**src/rtl/tcp_pkg.sv**
```systemverilog
// Shared TCP RX parser definitions: FSM encodings, header offsets, flag bits, captured header layout.
// No logic; latency n/a.
// Backpressure n/a.
package tcp_pkg;

    localparam logic [1:0] S_HDR     = 2'd0;
    localparam logic [1:0] S_OPT     = 2'd1;
    localparam logic [1:0] S_PAYLOAD = 2'd2;
    localparam logic [1:0] S_DROP    = 2'd3;

    localparam int TCP_HDR_MIN_BYTES = 20;
    localparam int OFF_DST_PORT      = 2;
    localparam int OFF_SEQ           = 4;
    localparam int OFF_ACK           = 8;
    localparam int OFF_DOFF          = 12;
    localparam int OFF_FLAGS         = 13;
    localparam int OFF_WIN           = 14;
    // Bytes 16-19 (checksum, urgent pointer) are never needed, so capture stops at the window.
    localparam int TCP_CAPTURE_BYTES = 16;

    localparam int FLAG_FIN = 0;
    localparam int FLAG_SYN = 1;
    localparam int FLAG_RST = 2;
    localparam int FLAG_PSH = 3;
    localparam int FLAG_ACK = 4;
    localparam int FLAG_URG = 5;
    localparam int FLAG_ECE = 6;
    localparam int FLAG_CWR = 7;

    typedef struct packed {
        logic [15:0] src_port;
        logic [15:0] dst_port;
        logic [31:0] seq;
        logic [31:0] ack;
        logic [3:0]  doff;
        logic [3:0]  rsvd;
        logic [7:0]  flags;
        logic [15:0] window;
    } tcp_hdr_t;

    function automatic logic [15:0] sat_inc16(input logic [15:0] v);
        return (v == 16'hFFFF) ? v : v + 16'd1;
    endfunction

endpackage

```
**src/rtl/tcp_hdr_field_shift.sv**
```systemverilog
// Big-endian byte capture: each enabled byte shifts in at the LSB end, so byte 0 ends at the MSBs.
// Latency: 1 cycle per byte.
// Backpressure: none; caller gates en with its handshake.
module tcp_hdr_field_shift #(
    parameter int W      = 8,
    parameter int NBYTES = 16
) (
    input  logic              clk,
    input  logic              rst_n,
    input  logic              en,
    input  logic [W-1:0]      din,
    output logic [NBYTES*W-1:0] q
);

    always_ff @(posedge clk) begin
        if (!rst_n) begin
            q <= '0;
        end else if (en) begin
            q <= {q[NBYTES*W-W-1:0], din};
        end
    end

endmodule

```
**src/rtl/tcp_rx_segment_parser.sv**
```systemverilog
// Strips the TCP header, filters on local port, forwards payload with seq_start, anchors on SYN.
// Latency: header fields 1 cycle after last header byte; payload is a zero-latency pass-through.
// Backpressure: s_axis_tready follows m_axis_tready in payload, otherwise always ready.
module tcp_rx_segment_parser
    import tcp_pkg::*;
#(
    parameter int DATA_WIDTH = 8,
    parameter int SEQ_BITS   = 32
) (
    input  logic                  clk,
    input  logic                  rst_n,
    input  logic [DATA_WIDTH-1:0] s_axis_tdata,
    input  logic                  s_axis_tvalid,
    output logic                  s_axis_tready,
    input  logic                  s_axis_tlast,
    output logic [DATA_WIDTH-1:0] m_axis_tdata,
    output logic                  m_axis_tvalid,
    input  logic                  m_axis_tready,
    output logic                  m_axis_tlast,
    input  logic [15:0]           local_port,
    output logic [SEQ_BITS-1:0]   seq_start,
    output logic [SEQ_BITS-1:0]   seq_base,
    output logic                  base_valid,
    output logic                  hdr_valid,
    output logic [15:0]           hdr_src_port,
    output logic [SEQ_BITS-1:0]   hdr_ack_num,
    output logic [7:0]            hdr_flags,
    output logic [15:0]           hdr_window,
    output logic                  drop_pulse,
    output logic [15:0]           drop_count
);

    logic [1:0]  state, state_nxt;
    logic [7:0]  byte_cnt, cnt_nxt;
    logic [15:0] lport_q;
    logic [TCP_CAPTURE_BYTES*DATA_WIDTH-1:0] hdr_q;
    tcp_hdr_t    hdr;
    logic        in_fire, cap_en, port_bad, doff_bad, hdr_done, drop_evt, in_payload;
    logic [7:0]  hdr_len_m1;
    logic [SEQ_BITS-1:0] seq_w;
    logic        unused_hdr_bits;

    tcp_hdr_field_shift #(
        .W      (DATA_WIDTH),
        .NBYTES (TCP_CAPTURE_BYTES)
    ) u_capture (
        .clk   (clk),
        .rst_n (rst_n),
        .en    (cap_en),
        .din   (s_axis_tdata),
        .q     (hdr_q)
    );

    assign hdr             = hdr_q;
    assign seq_w           = SEQ_BITS'(hdr.seq);
    assign unused_hdr_bits = ^{hdr.dst_port, hdr.rsvd};

    assign in_payload    = rst_n && (state == S_PAYLOAD);
    assign s_axis_tready = rst_n && (in_payload ? m_axis_tready : 1'b1);
    assign m_axis_tvalid = in_payload && s_axis_tvalid;
    assign m_axis_tlast  = in_payload && s_axis_tlast;
    assign m_axis_tdata  = in_payload ? s_axis_tdata : '0;

    assign in_fire    = s_axis_tvalid && s_axis_tready;
    assign cap_en     = in_fire && (state == S_HDR) && (byte_cnt < 8'(TCP_CAPTURE_BYTES));
    // When byte 3 arrives, byte 2 is still sitting in the lowest capture slot.
    assign port_bad   = (byte_cnt == 8'(OFF_DST_PORT + 1)) &&
                        ({hdr_q[7:0], s_axis_tdata} != lport_q);
    assign doff_bad   = (byte_cnt == 8'(OFF_DOFF)) && (s_axis_tdata[7:4] < 4'd5);
    assign hdr_len_m1 = {2'b00, hdr.doff, 2'b00} - 8'd1;

    always_comb begin
        state_nxt = state;
        cnt_nxt   = byte_cnt;
        hdr_done  = 1'b0;
        drop_evt  = 1'b0;
        if (in_fire) begin
            case (state)
                S_HDR: begin
                    cnt_nxt = byte_cnt + 8'd1;
                    if (port_bad || doff_bad) begin
                        cnt_nxt = 8'd0;
                        if (s_axis_tlast) drop_evt  = 1'b1;
                        else              state_nxt = S_DROP;
                    end else if ((byte_cnt == 8'(TCP_HDR_MIN_BYTES - 1)) && (hdr.doff == 4'd5)) begin
                        hdr_done  = 1'b1;
                        cnt_nxt   = 8'd0;
                        state_nxt = s_axis_tlast ? S_HDR : S_PAYLOAD;
                    end else if (s_axis_tlast) begin
                        drop_evt = 1'b1;
                        cnt_nxt  = 8'd0;
                    end else if (byte_cnt == 8'(TCP_HDR_MIN_BYTES - 1)) begin
                        state_nxt = S_OPT;
                    end
                end
                S_OPT: begin
                    cnt_nxt = byte_cnt + 8'd1;
                    if (byte_cnt == hdr_len_m1) begin
                        hdr_done  = 1'b1;
                        cnt_nxt   = 8'd0;
                        state_nxt = s_axis_tlast ? S_HDR : S_PAYLOAD;
                    end else if (s_axis_tlast) begin
                        drop_evt  = 1'b1;
                        cnt_nxt   = 8'd0;
                        state_nxt = S_HDR;
                    end
                end
                S_PAYLOAD: begin
                    if (s_axis_tlast) state_nxt = S_HDR;
                end
                default: begin
                    if (s_axis_tlast) begin
                        drop_evt  = 1'b1;
                        state_nxt = S_HDR;
                    end
                end
            endcase
        end
    end

    always_ff @(posedge clk) begin
        if (!rst_n) begin
            state        <= S_HDR;
            byte_cnt     <= 8'd0;
            lport_q      <= 16'd0;
            seq_start    <= '0;
            seq_base     <= '0;
            base_valid   <= 1'b0;
            hdr_valid    <= 1'b0;
            hdr_src_port <= 16'd0;
            hdr_ack_num  <= '0;
            hdr_flags    <= 8'd0;
            hdr_window   <= 16'd0;
            drop_pulse   <= 1'b0;
            drop_count   <= 16'd0;
        end else begin
            state      <= state_nxt;
            byte_cnt   <= cnt_nxt;
            hdr_valid  <= hdr_done;
            base_valid <= hdr_done && hdr.flags[FLAG_SYN];
            drop_pulse <= drop_evt;
            if (in_fire && (state == S_HDR) && (byte_cnt == 8'd0)) begin
                lport_q <= local_port;
            end
            if (drop_evt) begin
                drop_count <= sat_inc16(drop_count);
            end
            // A SYN consumes one sequence number, so payload and anchor both start at ISN+1.
            if (hdr_done) begin
                hdr_src_port <= hdr.src_port;
                hdr_ack_num  <= SEQ_BITS'(hdr.ack);
                hdr_flags    <= hdr.flags;
                hdr_window   <= hdr.window;
                seq_start    <= seq_w + SEQ_BITS'(hdr.flags[FLAG_SYN]);
                if (hdr.flags[FLAG_SYN]) begin
                    seq_base <= seq_w + SEQ_BITS'(1);
                end
            end
        end
    end

endmodule
```
**config.mk**
```make
export PLATFORM = asap7
export DESIGN_NAME = tcp_rx_segment_parser
export DESIGN_NICKNAME = d
export VERILOG_FILES = /design/src/rtl/tcp_pkg.sv /design/src/rtl/tcp_hdr_field_shift.sv /design/src/rtl/tcp_rx_segment_parser.sv
export SDC_FILE = /design/constraint.sdc
export NUM_CORES = 1
export LEC_CHECK = 0
export BUFFER_PORTS_ARGS = -buffer_cell BUFx2_ASAP7_75t_R
export CORE_ASPECT_RATIO = 0.8
export CORE_MARGIN = 1
export CORE_UTILIZATION = 53
export CORNER = TC
export DETAILED_ROUTE_END_ITERATION = 10
export GPL_ROUTABILITY_DRIVEN = 0
export HOLD_SLACK_MARGIN = 8.0
export PLACE_DENSITY = 0.78
export SETUP_SLACK_MARGIN = 2.0
export SLEW_MARGIN = 20
export SYNTH_ARGS = -nofsm -noshare
export SYNTH_HDL_FRONTEND = slang
export SYNTH_SLANG_ARGS = --single-unit
export TNS_END_PERCENT = 30
```
**constraint.sdc**
```tcl
# times in ps, capacitances in fF
create_clock -name clk -period 355 [get_ports clk]
set_input_delay 0 -clock clk [delete_from_list [all_inputs] [get_ports clk]]
set_output_delay 0 -clock clk [all_outputs]
set_load 1 [all_outputs]
```
Yosys cells after proc, flatten, opt, wreduce, memory -nomap -nowiden --
Cells that the tools add are included.
Word-level totals: bits in latches 0, input bits 29, memories kept 0, logic and storage cells 81, bits in read-only memories 0, bits in writable memories 0, flip-flop bits (word level) 309
Operators by class: div/mod/pow operators 0, reductions and logical operators 20, bitwise gates (word level) 1, eq/ne operators 12, order comparisons 2, shift operators 0, $mul 0, $add $sub $neg 5, multiplexer cells 27
Operators by type and width (number):
- $mux 8 | 5
- $add 32x1->32 | 1
- $add 32x1->32 const B | 1
- $add 16x1->16 const B | 1
- $eq 16x16->1 const B | 1
- $mux 2 | 8
- $ne 16x16->1 | 1
- $pmux 8 s2 | 1
- $logic_and 1x1->1 | 12
- $mux 1 | 10
- $add 8x1->8 const B | 1
- $eq 8x2->1 const B | 1
- $eq 8x4->1 const B | 1
- $eq 8x5->1 const B | 1
- $eq 8x8->1 | 1
- $logic_not 8->1 | 1
- $lt 8x5->1 const B | 1
- $sub 6x1->7 const B | 1
- $reduce_and 2->1 | 3
- $eq 4x3->1 const B | 1
- $lt 4x3->1 const B | 1
- $ne 4x1->1 const B | 1
- $pmux 2 s2 | 1
- $reduce_and 4->1 | 1
- other kinds (10) | 10

Longest topological paths before layout --
depth in word-level cells 7, mapped depth 10, gate-level depth less buffers 7

Hierarchy --
From an unflattened synthesis, not the netlist that was laid out.
Unflattened totals: cells, all modules 1608, area total of the unflattened synthesis 207.532 sq um
Modules (own cells, without submodules):
- tcp_rx_segment_parser | area each 133.305 sq um, cells each 1045, instances 1
- tcp_hdr_field_shift | area each 74.227 sq um, cells each 563, instances 1

Worst setup path after synthesis --
No wires, ideal clock.
kind flip-flop to flip-flop, from register u_capture.q[64], to register seq_base[19], required time 337.0 ps, cell stages (with the launch flop) 11, path slack -18.9 ps, setup time 18.0 ps, path buffers 3, arrival time 355.9 ps, cell sequence DFFHQNx1 OR4x1 BUFx2 OR4x1 BUFx3 OR3x1 BUFx3 OR3x1 NAND2x1 OA211x2 OA21x2
Between the ends: cells in the longest elaborated chain, start to end 1
RTL lines:
- start: declaration | line tcp_hdr_field_shift.sv:12 | output logic [NBYTES*W-1:0] q
- start signal: assignment | line tcp_hdr_field_shift.sv:19 | q <= {q[NBYTES*W-W-1:0], din};
- $add 32x1->32 | line tcp_rx_segment_parser.sv:156 | seq_base <= seq_w + SEQ_BITS'(1);
- end signal: assignment | line tcp_rx_segment_parser.sv:156
- end: declaration | line tcp_rx_segment_parser.sv:22 | output logic [SEQ_BITS-1:0] seq_base,
Every way passes these cells. A chain may end at the register's enable or synchronous reset.

Worst setup path in the final report --
from register u_capture.q[29], to register hdr_window[5]
Between the ends: cells in the longest elaborated chain, start to end 6
RTL lines:
- parallel branches: the longest is 4 deep, another holds $sub 6x1->7
- $pmux 1 s2 (*) | line tcp_rx_segment_parser.sv:78 | case (state)
- $mux 1 (*) | line tcp_rx_segment_parser.sv:77 | if (in_fire) begin
- end signal: assignment | line tcp_rx_segment_parser.sv:153 | hdr_window <= hdr.window;
- end: declaration | line tcp_rx_segment_parser.sv:28 | output logic [15:0] hdr_window,
Mark *: on every way between the ends.

==> flow_summary.yaml <==
floorplan:
  rows: 65
  dieWidth_um: 24.0
  core-area_um2: 386
  die_h_um: 19.6
  io_pins: 195
  start_util: 0.534
  dieArea_um2: 472
power:
  ir_drop_mv: 6.36
  p_leak_nw: 254
  powerDensity_nw_per_um2: 8720
global_route:
  grt_first_pass_wirelength_um: 7100
  grt_overflow_total: 0
  gr-usage-all-layers: 0.113
  grt_pass1_vias: 14117
  grt_max_degree: 232
timing:
  hold_viol_final: 0
  drv_slew: 0
  fin_skew_ps: 8.06
  tns_ps: -1.24
  slew-limit-headroom: 0.368
  fin_ws_ps: -0.797
  finalSetupViolCount: 2
  fmax_mhz: 2810
  finalCritPeriodShare: 1.00
  rsz0062_at_grt: "true"
  worst_pin_slew_ps: 202
  fin_crit_ps: 356
detailed_routing:
  drc_errors: 0
  wl_per_cell_um: 2.26
  routed-wl-m4_um: 449
  vias_per_cell: 7.49
  top_layer: "M5"
  wl_m2_um: 1700
  wl_m3_um: 2330
  drtPass1Iterations: 4
  antenna_left: 0
  dr_total_vias: 15402
  route.final.wire_length_um: 4650
  drt_iter0_drc: 502
final_layout:
  nNetsFinal: 1945
  final_common_cell: "DFFHQNx1"
  postLayoutCellArea_um2: 242
  final_core_util: 0.627
  areaGrowthSynthToFinish_pct: 17.3
  n_antenna_cell: 0
  layout_common_cells: "308 x DFFHQNx1, 305 x BUFx2, 295 x INVx1"
  stdcell_count: 2056
  drive_gt1_frac: 0.447
synth:
  netlist_instances: 1624
  syn_nets: 1653
  synth_cell_types: 33
  synth_area_um2: 206
  syn_area_per_cell_um2: 0.127
  synth-seq-cells: 309
  synth-seq-area-share: 0.437
  yosysWarningCount: 1
min_path:
  min_delay_path_depth: 5
  min_to: "hdr_valid"
  min-delay-start: "s_axis_tvalid"
  hp-class: "primary input to register"
worst_setup_path:
  critPathLaunchType: "register"
  r2r_slack_ps: -0.8
  r2r-end: "hdr_window[5]"
  cp.required_ps: 428
  reg2reg_depth: 8
  critical_path_arrival_ps: 428
  criticalPathCategory: "register to register"
  worst_r2r_startpoint: "u_capture.q[29]"
  crit_fanout: 15
  critPathCaptureType: "register"
placement:
  placedCellCount: 1902
  dp_hpwl_um: 2950
  dpl_cell_area_um2: 223
  port_buffers: 194
  place_ws_ps: 1.57
cts:
  cts_sinks: 309
  htreeDepth: 1
  cts_root_buf: "BUFx8"
  cts_tree: "done"
  cts.path.max_buffers: 3
  clk_latency_ps: 85
  clk_pin_slew_ps: 18
  numCtsBuffers: 17
status:
  status: "finished, violations left"
  failed_checks: "negative setup slack"
job:
  maxCapViolCount: 0
-- critical path: stages, from the launching register on --
cell and delay [ps]:
DFFHQNx1 67, XNOR2x2 44, OR3x1 32, AO221x1 38, OA33x2 56, BUFx6f 30, BUFx6f 28, NAND2x1 15
OA211x2 29
-- stage by stage --
stage / power, W / hold WS [ps]
after global placement: 0.00132 / 35.9
after detailed placement: 0.00133 / 36.0
final: 0.00211 / 14.0
after CTS: 0.00210 / 9.42
after global routing: 0.00215 / 11.3
after floorplan: 0.00130 / 17.3
-- repair_timing --
item | in CTS | in global routing
setup buffers | 8 | 1
cloned | 2 | 2
pin swaps | 7 | 6
hold buffers | 110 | 1
setup endpoints to repair | 10 | 127
hold endpoints to repair | 38 | 4
gates resized for setup | 6 | 15
-- worst max path at each step --
stage                         start        endpoint
global placement    u_capture.q[29]   seq_start[26]
finish              u_capture.q[29]   hdr_window[5]
floorplan           u_capture.q[64]    seq_base[19]
detailed placement  u_capture.q[29]    seq_start[9]
global route            byte_cnt[3]  hdr_window[10]
CTS                 u_capture.q[29]   seq_start[13]
-- power breakdown --
| group | switching (W) | internal [W] | leakage (nW) |
|---|---|---|---|
| combinational | 0.000109 | 0.000123 | 175 |
| clock | 0.000366 | 0.000423 | 11.4 |
| sequential | 0.0000180 | 0.00107 | 68.5 |
-- cell usage after synthesis --
| master | n | share of area |
|---|---|---|
| XNOR2x2 | 34 | 0.026 |
| OA211x2 | 269 | 0.15 |
| AOI221x1 | 1 | 0.00099 |
| AND2x2 | 45 | 0.019 |
| AND4x1 | 9 | 0.0045 |
| OA33x2 | 2 | 0.0014 |
| AO31x2 | 1 | 0.0011 |
| AO221x1 | 3 | 0.0021 |
| NOR3x1 | 1 | 0.00078 |
| AO21x1 | 163 | 0.069 |
| BUFx6f | 3 | 0.0021 |
| XNOR2x1 | 3 | 0.0025 |
| OR2x2 | 27 | 0.011 |
| XOR2x2 | 13 | 0.010 |
| OR3x1 | 49 | 0.021 |
| OAI21x1 | 33 | 0.019 |
| AND3x1 | 31 | 0.013 |
| BUFx3 | 18 | 0.0076 |
| OR4x1 | 18 | 0.0089 |
| AO211x2 | 2 | 0.0023 |
| OR5x1 | 4 | 0.0023 |
| AND5x1 | 3 | 0.0017 |
| NAND2x1 | 121 | 0.051 |
| NOR2x1 | 11 | 0.0047 |
| AOI21x1 | 5 | 0.0028 |
| NAND3x1 | 3 | 0.0023 |
| OAI22x1 | 2 | 0.0014 |
| OA21x2 | 28 | 0.014 |
| BUFx2 | 113 | 0.040 |
| DFFHQNx1 | 309 | 0.44 |
| AOI211x1 | 4 | 0.0034 |
| AO32x1 | 1 | 0.00057 |
| INVx1 | 295 | 0.063 |
-- layout make-up --
class                      count  area (µm²)
clock buffer                  25        6.95
clock inverter                 4       0.685
fill                        1831         144
inverter                     295        12.9
multi-input combinational    886        92.8
sequential                   309        90.1
tap                          130        3.79
timing repair buffer         407        34.5
-- registers in the layout, indices dropped and copies added, names as in the netlist --
register,count
seq_base,32
hdr_valid,1
hdr_ack_num,32
state,2
drop_pulse,1
byte_cnt,8
u_capture.q,128
drop_count,16
seq_start,32
hdr_flags,8
lport_q,16
hdr_src_port,16
base_valid,1
hdr_window,16
-- cell families after synthesis --
group | count (synthesis) | share of synthesized area
AO/OA/AOI/OAI | 514 | 0.270
buffers and inverters | 429 | 0.112
AND/OR/NAND/NOR | 322 | 0.141
flip-flops | 309 | 0.437
XOR/XNOR | 50 | 0.0391
-- per-layer routing --
metal  track usage  vias up
M7               0        -
M6               0        0
M5          0.0233        0
M4          0.0264      186
M3           0.237      934
M2           0.260     8283
M1               -     5999
Power figures use the tool's default switching activity.
